[config.mk]
export PLATFORM = ihp-sg13g2
export DESIGN_NAME = osd_batch_enqueuer
export DESIGN_NICKNAME = d
export VERILOG_FILES = /design/src/rtl/osd_cmd_pkg.sv /design/src/rtl/osd_cmd_store.sv /design/src/rtl/osd_batch_enqueuer.sv
export SDC_FILE = /design/constraint.sdc
export NUM_CORES = 2
export LEC_CHECK = 0
export BUFFER_PORTS_ARGS = -buffer_cell sg13g2_buf_2
export CORE_MARGIN = 17
export CORE_UTILIZATION = 50
export CTS_CLUSTER_SIZE = 5
export DETAILED_ROUTE_END_ITERATION = 16
export PLACE_DENSITY = 0.72
export REMOVE_ABC_BUFFERS = 1
export SLEW_MARGIN = 30
export SYNTH_ARGS = -nofsm -noshare
export SYNTH_HDL_FRONTEND = slang
export SYNTH_SLANG_ARGS = --single-unit
[constraint.sdc]
create_clock -name clk -period 3.6 [get_ports clk]
set_clock_uncertainty 0.2 [all_clocks]
set_input_delay 0.36 -clock clk [delete_from_list [all_inputs] [get_ports clk]]
set_output_delay 0.36 -clock clk [all_outputs]
set_load 0.02 [all_outputs]
[src/rtl/osd_cmd_pkg.sv]
// Shared OSD command types plus the batch enqueuer state encoding,
// so the producer FSM and benches can decode the enqueuer debug state.
package osd_cmd_pkg;

    typedef struct packed {
        logic [3:0]  op;
        logic [11:0] reg_addr;
        logic [31:0] wdata;
    } osd_cmd_t;

    localparam int OSD_ENQ_STATE_W = 2;

    typedef enum logic [OSD_ENQ_STATE_W-1:0] {
        ENQ_IDLE    = 2'd0,
        ENQ_FETCH   = 2'd1,
        ENQ_PRESENT = 2'd2,
        ENQ_DONE    = 2'd3
    } state_t;

endpackage

[src/rtl/osd_cmd_store.sv]
// Command store: simple dual-port RAM, one write port, one registered
// read port. The array itself is not reset; only the read register is.
import osd_cmd_pkg::*;

module osd_cmd_store #(
    parameter  int DEPTH = 64,
    localparam int AW    = $clog2(DEPTH)
) (
    input  logic            clk,
    input  logic            rst_n,
    input  logic            we,
    input  logic [AW-1:0]   waddr,
    input  osd_cmd_t        wdata,
    input  logic            re,
    input  logic [AW-1:0]   raddr,
    output osd_cmd_t        rdata
);

    osd_cmd_t mem [DEPTH];
    osd_cmd_t rdata_q;
    osd_cmd_t rdata_d;

    always_ff @(posedge clk) begin
        if (we) begin
            mem[waddr] <= wdata;
        end
    end

    always_comb begin
        rdata_d = rdata_q;
        if (re) begin
            rdata_d = mem[raddr];
        end
    end

    always_ff @(posedge clk or negedge rst_n) begin
        if (!rst_n) begin
            rdata_q <= '0;
        end else begin
            rdata_q <= rdata_d;
        end
    end

    assign rdata = rdata_q;

endmodule

[src/rtl/osd_batch_enqueuer.sv]
// Replays a loaded batch of OSD commands over a valid/ready stream.
// Optional early stop via the abort port when OSD_ENQ_ABORT_EN is defined.
import osd_cmd_pkg::*;

module osd_batch_enqueuer #(
    parameter  int NUM_CMDS_MAX = 64,
    localparam int AW = $clog2(NUM_CMDS_MAX),
    localparam int CW = $clog2(NUM_CMDS_MAX + 1)
) (
    input  logic            clk,
    input  logic            rst_n,
    input  logic            load_we,
    input  logic [AW-1:0]   load_addr,
    input  osd_cmd_t        load_data,
    input  logic [CW-1:0]   seq_count,
    input  logic            start,
    output logic            busy,
    output logic            done,
    output logic            cmd_valid,
    input  logic            cmd_ready,
    output osd_cmd_t        cmd_data,
    output logic            cmd_last
`ifdef OSD_ENQ_ABORT_EN
    ,
    input  logic            abort
`endif
);

    state_t          state_q, state_d;
    logic [AW:0]     idx_q, idx_d;
    logic [CW-1:0]   cnt_q, cnt_d;
    logic [CW-1:0]   cnt_clamp;
    logic            abort_w;
    logic            last_w;
    logic            hs_w;
    logic            wr_w;
    logic            rd_w;

`ifdef OSD_ENQ_ABORT_EN
    assign abort_w = abort;
`else
    assign abort_w = 1'b0;
`endif

    assign cnt_clamp = (seq_count > CW'(NUM_CMDS_MAX))
                     ? CW'(NUM_CMDS_MAX) : seq_count;

    // idx stays below cnt, so it always fits in the count width
    assign last_w = (CW'(idx_q) == (cnt_q - CW'(1)));
    assign hs_w   = (state_q == ENQ_PRESENT) && cmd_ready;
    assign wr_w   = load_we && (state_q == ENQ_IDLE);
    assign rd_w   = (state_q == ENQ_FETCH);

    always_comb begin
        state_d = state_q;
        idx_d   = idx_q;
        cnt_d   = cnt_q;
        unique case (state_q)
            ENQ_IDLE: begin
                if (start) begin
                    cnt_d   = cnt_clamp;
                    idx_d   = '0;
                    state_d = (cnt_clamp == '0) ? ENQ_DONE : ENQ_FETCH;
                end
            end
            ENQ_FETCH: begin
                state_d = abort_w ? ENQ_DONE : ENQ_PRESENT;
            end
            ENQ_PRESENT: begin
                if (hs_w && !last_w) begin
                    idx_d   = idx_q + {{AW{1'b0}}, 1'b1};
                    state_d = abort_w ? ENQ_DONE : ENQ_FETCH;
                end else if (hs_w || abort_w) begin
                    state_d = ENQ_DONE;
                end
            end
            ENQ_DONE: begin
                state_d = ENQ_IDLE;
            end
            default: begin
                state_d = ENQ_IDLE;
            end
        endcase
    end

    always_ff @(posedge clk or negedge rst_n) begin
        if (!rst_n) begin
            state_q <= ENQ_IDLE;
            idx_q   <= '0;
            cnt_q   <= '0;
        end else begin
            state_q <= state_d;
            idx_q   <= idx_d;
            cnt_q   <= cnt_d;
        end
    end

    osd_cmd_store #(
        .DEPTH (NUM_CMDS_MAX)
    ) u_store (
        .clk   (clk),
        .rst_n (rst_n),
        .we    (wr_w),
        .waddr (load_addr),
        .wdata (load_data),
        .re    (rd_w),
        .raddr (idx_q[AW-1:0]),
        .rdata (cmd_data)
    );

    assign busy      = (state_q == ENQ_FETCH) || (state_q == ENQ_PRESENT);
    assign done      = (state_q == ENQ_DONE);
    assign cmd_valid = (state_q == ENQ_PRESENT);
    assign cmd_last  = (state_q == ENQ_PRESENT) && last_w;

endmodule

[ihp-sg13g2_excerpts/config.mk]
# Some lines of ihp-sg13g2/config.mk
# The design's config.mk overrides what is set with ?=.
export DONT_USE_CELLS += \
sg13g2_lgcp_1 \
sg13g2_sighold \
sg13g2_slgcp_1 \
sg13g2_dfrbp_2
export IO_PLACER_V ?= Metal2
export IO_PLACER_H ?= Metal3
export CORE_MARGIN ?= 17.5
export PLACE_DENSITY ?= 0.65
export MIN_ROUTING_LAYER    ?= Metal2
export MAX_ROUTING_LAYER    ?= Metal5
[ihp-sg13g2_excerpts/tech.lef]
# Some lines of ihp-sg13g2/lef/sg13g2_tech.lef
LAYER Metal1
  TYPE ROUTING ;
  DIRECTION HORIZONTAL ;
  PITCH 0.42 ;
  WIDTH 0.16 ;
END Metal1
LAYER Metal2
  TYPE ROUTING ;
  DIRECTION VERTICAL ;
  PITCH 0.48 ;
  WIDTH 0.20 ;
END Metal2
LAYER Metal3
  TYPE ROUTING ;
  DIRECTION HORIZONTAL ;
  PITCH 0.42 ;
  WIDTH 0.20 ;
END Metal3
LAYER Metal4
  TYPE ROUTING ;
  DIRECTION VERTICAL ;
  PITCH 0.48 ;
  WIDTH 0.20 ;
END Metal4
LAYER Metal5
  TYPE ROUTING ;
  DIRECTION HORIZONTAL ;
  PITCH 0.42 ;
  WIDTH 0.20 ;
END Metal5
# Some lines of ihp-sg13g2/lef/sg13g2_stdcell.lef
SITE CoreSite
  CLASS CORE ;
  SIZE 0.48 BY 3.78 ;
END CoreSite
[ihp-sg13g2_excerpts/setRC.tcl]
# Some lines of ihp-sg13g2/setRC.tcl
# Resistance in kohm and capacitance in pF, per um of wire. Final timing uses extracted values instead.
set_layer_rc -layer Metal2 -resistance 2.53519E-03 -capacitance 1.69121E-04
set_layer_rc -layer Metal3 -resistance 1.54329E-03 -capacitance 1.82832E-04
set_layer_rc -layer Metal4 -resistance 6.31424E-04 -capacitance 1.66454E-04
set_layer_rc -layer Metal5 -resistance 6.84051E-04 -capacitance 8.57431E-05
set_wire_rc -signal -resistance 2.07259E-03 -capacitance 1.73072E-04
set_wire_rc -clock -resistance 2.48603E-03 -capacitance 1.44812E-04
[ihp-sg13g2_excerpts/cells.lib]
/* Parts of the Liberty data used for synthesis and timing (excerpt, values as in the source).
   Cells: for some kinds of gate, the type with the most total area after synthesis. It also covers
   part of the worst setup path after layout. Some of that path's arcs have their delay table, in
   full. The other tables are samples, cut to their first index points. Other cells, attributes and
   tables are omitted. */
/* ihp-sg13g2/lib/sg13g2_stdcell_typ_1p20V_25C.lib */
library (sg13g2_stdcell_typ_1p20V_25C) {
  delay_model : table_lookup;
  capacitive_load_unit (1,pf);
  leakage_power_unit : "1pW";
  time_unit : "1ns";
  voltage_unit : "1V";
  input_threshold_pct_fall : 50;
  input_threshold_pct_rise : 50;
  nom_temperature : 25;
  nom_voltage : 1.2;
  output_threshold_pct_fall : 50;
  output_threshold_pct_rise : 50;
  slew_lower_threshold_pct_fall : 20;
  slew_lower_threshold_pct_rise : 20;
  slew_upper_threshold_pct_fall : 80;
  slew_upper_threshold_pct_rise : 80;
  operating_conditions (sg13g2_stdcell_typ_1p20V_25C) {
    process : 1;
    temperature : 25;
    voltage : 1.2;
  }
  lu_table_template (TIMING_DELAY_7x7ds1) {
    variable_1 : input_net_transition;
    variable_2 : total_output_net_capacitance;
  }
  power_lut_template (passive_POWER_7x1ds1) {
    variable_1 : input_transition_time;
  }
  cell (sg13g2_buf_1) {
    area : 7.2576;
    pin (X) {
      direction : "output";
      function : "A";
      timing () {
        related_pin : "A";
        timing_sense : positive_unate;
        timing_type : combinational;
        cell_rise (TIMING_DELAY_7x7ds1) {
          index_1 ("0.0186, 0.0966, 0.174, 0.3294, 0.6408, 1.263, 2.5074");
          index_2 ("0.001, 0.0234, 0.039, 0.0648, 0.108, 0.18, 0.3");
          values ( \
            "0.0497009, 0.115315, 0.158891, 0.230819, 0.350969, 0.551218, 0.884669", \
            "0.0829743, 0.149228, 0.192875, 0.26469, 0.385024, 0.585176, 0.91895", \
            "0.103788, 0.170779, 0.214343, 0.286279, 0.406452, 0.606907, 0.940268", \
            "0.132908, 0.202704, 0.246186, 0.317797, 0.437829, 0.63809, 0.971759", \
            "0.172056, 0.249008, 0.292117, 0.363637, 0.483223, 0.683356, 1.01661", \
            "0.224761, 0.315172, 0.358203, 0.429152, 0.5489, 0.747993, 1.08054", \
            "0.295565, 0.406667, 0.45348, 0.525325, 0.64542, 0.845755, 1.1786" \
          );
        }
      }
    }
    pin (A) {
      direction : "input";
      capacitance : 0.00226339;
    }
  }
  cell (sg13g2_buf_8) {
    area : 23.5872;
    cell_leakage_power : 692.69;
    pin (X) {
      direction : "output";
      function : "A";
    }
    pin (A) {
      direction : "input";
      capacitance : 0.00856578;
    }
  }
  cell (sg13g2_dfrbpq_1) {
    area : 48.9888;
    cell_leakage_power : 510.516;
    pin (Q) {
      direction : "output";
      function : "IQ";
      timing () {
        related_pin : "CLK";
        timing_sense : non_unate;
        timing_type : rising_edge;
        cell_rise (TIMING_DELAY_7x7ds1) {
          index_1 ("0.0186, 0.0966, 0.174, 0.3294, 0.6408, 1.263, 2.5074");
          index_2 ("0.001, 0.0234, 0.039, 0.0648, 0.108, 0.18, 0.3");
          values ( \
            "0.156312, 0.221556, 0.264872, 0.336742, 0.456284, 0.655461, 0.98727", \
            "0.193883, 0.259702, 0.303134, 0.374646, 0.494267, 0.693571, 1.02603", \
            "0.219552, 0.28525, 0.328671, 0.400172, 0.519756, 0.718981, 1.05283", \
            "0.258003, 0.323679, 0.367198, 0.438686, 0.558207, 0.75734, 1.0894", \
            "0.313349, 0.378983, 0.422406, 0.494019, 0.613563, 0.812697, 1.14462", \
            "0.389671, 0.455303, 0.498808, 0.570266, 0.689911, 0.889149, 1.22102", \
            "0.492522, 0.55849, 0.601935, 0.673454, 0.793027, 0.992345, 1.32417" \
          );
        }
      }
    }
    pin (CLK) {
      direction : "input";
      capacitance : 0.00276968;
      internal_power () {
        rise_power (passive_POWER_7x1ds1) {
          index_1 ("0.0186, 0.0966, 0.174");
          values ( \
            "0.0110468, 0.0106605, 0.0106869" \
          );
        }
      }
    }
    pin (D) {
      direction : "input";
      capacitance : 0.00141962;
    }
    pin (RESET_B) {
      direction : "input";
      capacitance : 0.00508666;
    }
    ff (IQ,IQN) {
      clear : "RESET_B'";
      clocked_on : "CLK";
      next_state : "D";
    }
  }
  cell (sg13g2_mux2_1) {
    area : 18.144;
    cell_leakage_power : 246.339;
    pin (X) {
      direction : "output";
      function : "(!S*A0)+(S*A1)";
    }
    pin (A0) {
      direction : "input";
      capacitance : 0.00278055;
    }
    pin (A1) {
      direction : "input";
      capacitance : 0.00288461;
    }
    pin (S) {
      direction : "input";
      capacitance : 0.00505031;
    }
  }
  cell (sg13g2_nand2b_1) {
    area : 9.072;
    pin (Y) {
      direction : "output";
      function : "!(!A_N*B)";
      timing () {
        related_pin : "B";
        timing_sense : negative_unate;
        timing_type : combinational;
        cell_fall (TIMING_DELAY_7x7ds1) {
          index_1 ("0.0186, 0.0966, 0.174, 0.3294, 0.6408, 1.263, 2.5074");
          index_2 ("0.001, 0.0234, 0.039, 0.0648, 0.108, 0.18, 0.3");
          values ( \
            "0.0378554, 0.132506, 0.196462, 0.302053, 0.478916, 0.773413, 1.26427", \
            "0.0611691, 0.167966, 0.232847, 0.338875, 0.515902, 0.81089, 1.30158", \
            "0.0754259, 0.198831, 0.266945, 0.37446, 0.551809, 0.846785, 1.33795", \
            "0.0940075, 0.24977, 0.326231, 0.441276, 0.622631, 0.918241, 1.40941", \
            "0.118875, 0.329258, 0.423382, 0.556032, 0.754215, 1.0608, 1.55492", \
            "0.15409, 0.447406, 0.570418, 0.737968, 0.97323, 1.31611, 1.83709", \
            "0.205912, 0.609021, 0.783527, 1.00924, 1.31097, 1.72908, 2.32408" \
          );
        }
      }
    }
    pin (A_N) {
      direction : "input";
      capacitance : 0.00224218;
    }
    pin (B) {
      direction : "input";
      capacitance : 0.00302537;
    }
  }
}
==> Word-level counts from Yosys, hierarchy flattened <==
Memory sizes are Yosys's and may differ from the RTL's. A register that Yosys moved wholly into a read port is not among the register bits.
Cells that the tools add are included.
{ "op_classes": {"magnitude_cmp": 1, "add_sub_neg": 2, "n_reduce_logical": 13, "n_eq_ne": 7, "muxes": 11} }
{ "op_table": {"columns": ["cell", "count"], "rows": [
  ["$mux 7", 3],
  ["$pmux 7 s2", 1],
  ["$mux 2", 4],
  ["$pmux 2 s4", 1],
  ["$add 7x1->7 const B", 1],
  ["$eq 7x7->1", 1],
  ["$gt 7x7->1 const B", 1],
  ["$logic_not 7->1", 1],
  ["$sub 7x1->7 const B", 1],
  ["$eq 2x2->1 const B", 2],
  ["$logic_and 1x1->1", 4],
  ["$reduce_and 2->1", 2],
  ["$ne 3x1->1 const B", 1],
  ["$reduce_and 3->1", 1],
  ["$eq 2x1->1 const B", 1],
  ["$logic_not 1->1", 2],
  ["$logic_not 2->1", 1],
  ["$mux 1", 2],
  ["$ne 2x1->1 const B", 1],
  ["$ne 2x2->1 const B", 1],
  ["$reduce_bool 2->1", 1],
  ["$logic_or 1x1->1", 1]
]} }
{ "totals": {"inputBits": 66, "mem_count": 1, "out_inout_bits": 52, "word_cells": 38, "ff_bits": 16, "ram_bits": 3072} }
{ "mem_list": {"columns": ["name", "words", "word_bits", "read_ports", "rd_ports_with_merged_regs", "write_ports", "line_no", "source"], "rows": [
  ["u_store.mem", 64, 48, 1, 1, 1, "osd_cmd_store.sv:19", "osd_cmd_t mem [DEPTH];"]
]} }

==> Depth between registers and ports, before layout <==
{ "logic_depth": {"word_depth": 6, "mapped_depth": 13, "depth_no_buf": 7} }

==> Hierarchy <==
A second synthesis with hierarchy kept.
{ "hier_totals": {"hier_cells": 9196, "area_unflattened_um2": 270593.1} }
{ "modules_own_cells": {"columns": ["module", "cells_each", "area_per_inst_um2", "seq_area_each_um2", "n_inst"], "rows": [
  ["osd_cmd_store", 9079, 268836.8, 152845.1, 1],
  ["osd_batch_enqueuer", 117, 1756.3, 783.8, 1]
]} }

==> Worst setup path after synthesis <==
OpenSTA, ideal clock, no wires.
{ "synth_path": {"kind": "register -> output", "from": "register cnt_q[0]", "to": "output port cmd_last", "stages_incl_launch_ff": 8, "n_path_buf": 3, "slack_ns": 1.927, "required_ns": 3.040, "arrival_ns": 1.113, "path_cell_list": "dfrbpq_1 -> buf_16 -> nor4_2 -> a21oi_2 -> or4_1 -> a221oi_1 -> buf_8 -> buf_16"} }
{ "synth_via": {"elab_chain_len": 3} }
{ "synth_rtl": {"columns": ["item", "line_no", "source"], "rows": [
  ["start: declaration", "osd_batch_enqueuer.sv:31", "logic [CW-1:0] cnt_q, cnt_d;"],
  ["start signal: assignment", "osd_batch_enqueuer.sv:94", "cnt_q <= cnt_d;"],
  ["$sub 7x1->7", "osd_batch_enqueuer.sv:49", "assign last_w = (CW'(idx_q) == (cnt_q - CW'(1)));"],
  ["$eq 7x7->1", "osd_batch_enqueuer.sv:49", null],
  ["$logic_and 1x1->1", "osd_batch_enqueuer.sv:114", "assign cmd_last = (state_q == ENQ_PRESENT) && last_w;"],
  ["end: declaration", "osd_batch_enqueuer.sv:22", "output logic cmd_last"]
]} }
Every way passes these cells.

==> Worst setup path after layout <==
{ "layout_path": {"from": "register state_q[0]", "to": "register, netlist name u_store.rdata[1]"} }
{ "layout_via": {"elab_chain_len": 1} }
{ "layout_rtl": {"columns": ["item", "line_no", "source"], "rows": [
  ["start: declaration", "osd_batch_enqueuer.sv:29", "state_t state_q, state_d;"],
  ["start signal: assignment", "osd_batch_enqueuer.sv:92", "state_q <= state_d;"],
  ["$eq 2x1->1", "osd_batch_enqueuer.sv:52", "assign rd_w = (state_q == ENQ_FETCH);"]
]} }
Every way passes these cells.
A chain may end at the register's enable or synchronous reset.

==> Use of the excerpt's cells after synthesis <==
{ "synth_cell_usage": {"columns": ["lib_cell", "count", "total_area_um2"], "rows": [
  ["dfrbpq_1", 3136, 153628.9],
  ["mux2_1", 3276, 59439.7],
  ["buf_8", 229, 5401.5],
  ["nand2b_1", 484, 4390.8],
  ["buf_1", 431, 3128.0],
  ["other types (35)", 2725, 43745.2],
  ["total", 10281, 269734.1]
]} }

==> Cell delays on the worst setup path of the routed design <==
Extracted parasitics: loads include the wires, and delays are computed at the effective capacitance, not at the whole load.
{ "layout_path_start": {"kind": "register -> register", "launch_clk_at_ns": 0.5073} }
{ "layout_arcs": {"columns": ["lib_cell", "arc", "edges", "wire_delay_in_ns", "input_slew_ns", "fanout", "load_cap_pF", "arc_delay_ns", "out_arrival_ns"], "rows": [
  ["dfrbpq_1", "CLK to Q", "rise to rise", 0.0000, 0.0227, 6, 0.0261, 0.2310, 0.7383],
  ["nand2b_1", "B to Y", "rise to fall", 0.0002, 0.1117, 7, 0.0858, 0.4298, 1.1682],
  ["nor2_1", "B to Y", "fall to rise", 0.0008, 0.4886, 6, 0.1517, 1.1207, 2.2898],
  ["buf_4", "A to X", "rise to rise", 0.0103, 1.2504, 8, 0.0985, 0.4509, 2.7510],
  ["buf_1", "A to X", "rise to rise", 0.0104, 0.1390, 2, 0.0078, 0.1147, 2.8762],
  ["o21ai_1", "B1 to Y", "rise to fall", 0.0000, 0.0442, 1, 0.0042, 0.0516, 2.9278],
  ["a221oi_1", "B1 to Y", "fall to rise", 0.0000, 0.0945, 1, 0.0121, 0.2224, 3.1503],
  ["nor3_1", "A to Y", "rise to fall", 0.0002, 0.2122, 1, 0.0033, 0.0932, 3.2438]
]} }
{ "layout_capture": {"arrival_ns": 3.2438, "required_ns": 3.7705, "slack_ns": 0.5267} }

==> metrics.md <==
| Metric | Value |
|---|---|
| Yosys top cell by area | dfrbpq_1 |
| Overall routing resource usage | 0.134 |
| CP startpoint kind | register |
| Hold path cells | 2 |
| Pin count of the biggest net entering global routing | 17 |
| Logic pwr share | 0.139 |
| Psw | between 20 and 25 mW |
| Max-fanout violation count | 10 |
| Maximum vdd ir drop | 14.7 mV |
| Antenna Nets Post-Route | 0 |
| CTS H-tree lvls | 7 |
| Unrepaired setup endpoints after global routing | false |
| Worst-skew pair later-pin latency | 0.51 ns |
| Power Internal | between 90 and 100 mW |
| Final Hold Fails | 0 |
| Count leader, synth | mux2_1 |
| Antenna violations before repair | 17 |
| CTS Buf Count | 765 |
| Worst Path Max Fanout | 8 |
| Slew Viols, Final | 0 |
| I/O pin cnt | 118 |
| Die Area | 591,000 um^2 |
| Layout Cells excl Fill | 14.8k |
| Taps Inserted | 0 |
| Min Tclk post-route | 3.07 ns |
| Max frequency | 325 MHz |
| Clock Power Share | 0.376 |
| PD cells | 361 nW/um^2 |
| Relative slew slack | 0.501 |
| Register area share after synthesis | 0.570 |
| Initial core utilization | 0.504 |
| Max-Cap Viols | 0 |
| First-pass GRT wire length | 899 mm |
| Die Y | 768 um |
| DP HPWL | 475 mm |
| Via count | 95.3k |
| Tightest Pin Transition | 1.25 ns |
| Net Sw Frac | 0.190 |
| Area grow syn2layout | 20.8% |
| Clk buf depth | 4 |
| Hold Path Class | register to register |
| Post-cts sizing count | 0 |
| Vias per std cell | 6.45 |
| R2r worst-path depth | 7 |
| Crit end category | register |
| Avg Inst Size Synth | 26.2 um^2 |
| Outcome | finished, violations left |
| Proportion of layout cells with a drive suffix above 1 | 0.0796 |
| Placed Cells | 13.9k |
| Cell Area, Synth | approximately 270,000 um^2 |
| Failing checks | max-fanout violations |
| Main area contributors after synthesis | dfrbpq_1, mux2_1, mux4_1 |
| Crit path kind | register to register |
| R2R Path Start | state_q[0]$_DFFE_PN0P_ |
| Area of the core | 535,000 um^2 |
| Seq pwr share | 0.485 |
| Row Count | 193 |
| Root Buffer | buf_16 |
| Clk sink count | ~3.1k |
| Worst-path clk slew | 0.02 ns |
| Final Setup Violations | 0 |
| Wire length per cell | 43.2 um |
| Pre-Repair DR Iteration Count | 5 |
| Setup_tns | 0 ns |
| Leakage | 15,700 nW |
| Critical Path RT | between 3 and 4 ns |
| First DRT Iteration DRCs | between 6k and 7k |
| Global route overflow | 0 |
| Hold_sp | cnt_q[4]$_DFFE_PN0P_ |
| DRC Markers | 0 |
| # port buffers | 117 |
| Setup crit start | state_q[0]$_DFFE_PN0P_ |
| WP data arrival | 3.24 ns |
| Synthesis-stage register bit count | 3,136 |
| CTS tree | built |
| Nets | 14.8k |
| GPL Wtd Cong | 0.483 |
| Top cell type's share of synthesized area | 0.570 |
| Most used DFF post-synth | dfrbpq_1 |
| Post-route clock period utilization | 0.854 |
| Syn. warnings | 1 |
| WL final | 638 mm |
| Die width | roughly 770 um |
| Cell variety after synth | 40 |
| Post-Syn Instances | 10.3k |
| Synth top cells by count | mux2_1, dfrbpq_1, mux4_1 |
| Vias in the first global route | approximately 100k |
==> path summary, 6_finish.rpt <==
path / slack (ns) / endpoint
max reg2reg: 0.53 / u_store.rdata[1]$_DFFE_PN0P_
min: 0.10 / cnt_q[4]$_DFFE_PN0P_
max: 0.53 / u_store.rdata[1]$_DFFE_PN0P_
min in group asynchronous: 0.57 / u_store.rdata[5]$_DFFE_PN0P_
min reg2reg: 0.10 / cnt_q[4]$_DFFE_PN0P_
max in group asynchronous: 1.82 / u_store.rdata[41]$_DFFE_PN0P_
==> critical path, cell delays in order (launching register included) <==
cell      delay [ns]
dfrbpq_1        0.23
nand2b_1        0.43
nor2_1          1.12
buf_4           0.45
buf_1           0.11
o21ai_1         0.05
a221oi_1        0.22
nor3_1          0.09
==> final cells by class <==
type / count / area (um^2)
sequential: 3136 / 154000
clock buffer: 778 / 35300
tie: 3072 / 22300
multi-input combinational: 5904 / 99300
fill: 24300 / 209000
timing repair buffer: 1839 / 15200
clock inverter: 1 / 5.44
antenna: 9 / 49.0
inverter: 27 / 152
==> cell families after synthesis <==
family / count (synthesis) / share of synthesized area
buffers and inverters: 1240 / 0.0622
AOI/OAI and AO/OA: 926 / 0.0349
xor gates and xnor gates: 5 / 0.000269
muxes: 3805 / 0.295
DFF: 3136 / 0.570
and+or+nand+nor: 1168 / 0.0380
other: 1 / 0.0000269
==> state kept, by name, summed over array words and instances, names as in the netlist <==
| register | flops |
|---|---|
| idx_q | 7 |
| u_store.mem | 3072 |
| cnt_q | 7 |
| u_store.rdata | 48 |
| state_q | 2 |
==> metrics by stage <==
step           setup slack [ns]  total power [mW]   util  hold slack (ns)  area (um^2)
6_report                  0.527               118  0.609            0.103       326000
5_1_grt                   0.471               120  0.609           0.0277       326000
4_1_cts                   0.584               117  0.609          0.00684       326000
3_5_place_dp              0.632              73.4  0.541           0.0936       290000
3_3_place_gp              0.592              72.9  0.541           0.0771       290000
2_1_floorplan            -24.33              73.7      -           0.0621       275000
==> power groups by stage <==
stage	Combinational, mW	Clock (mW)	Sequential [mW]
floorplan	16.7	0	57.0
global placement	15.8	0	57.2
detailed placement	16.0	0	57.4
CTS	16.2	44.0	57.1
global route	17.4	45.5	57.5
finish	16.4	44.2	57.1
==> layout by cell type (no fill, tap or decap), drive strengths merged, types with 118 or more instances in the layout <==
cell type  instances
mux4             529
buf             2554
a221oi           118
nor2             236
dfrbpq          3136
tiehi           3072
nand2            136
a22oi            192
nand2b           484
mux2            3276
o21ai            512
==> repair_timing <==
action / in CTS / in global routing
hold buffers: 61 / 2
hold endpoints to repair: 998 / 2
setup buffers: 0 / 0
==> per-layer routing <==
| layer | track usage | wire (um) | vias up |
|---|---|---|---|
| Metal2 | 0.308 | 318000 | 46300 |
| Metal3 | 0.228 | 294000 | 2573 |
| Metal1 | - | - | 46300 |
| Metal4 | 0.00535 | 22000 | 126 |
| Metal5 | 0.00193 | 3010 | - |
Power figures use the tool's default switching activity.
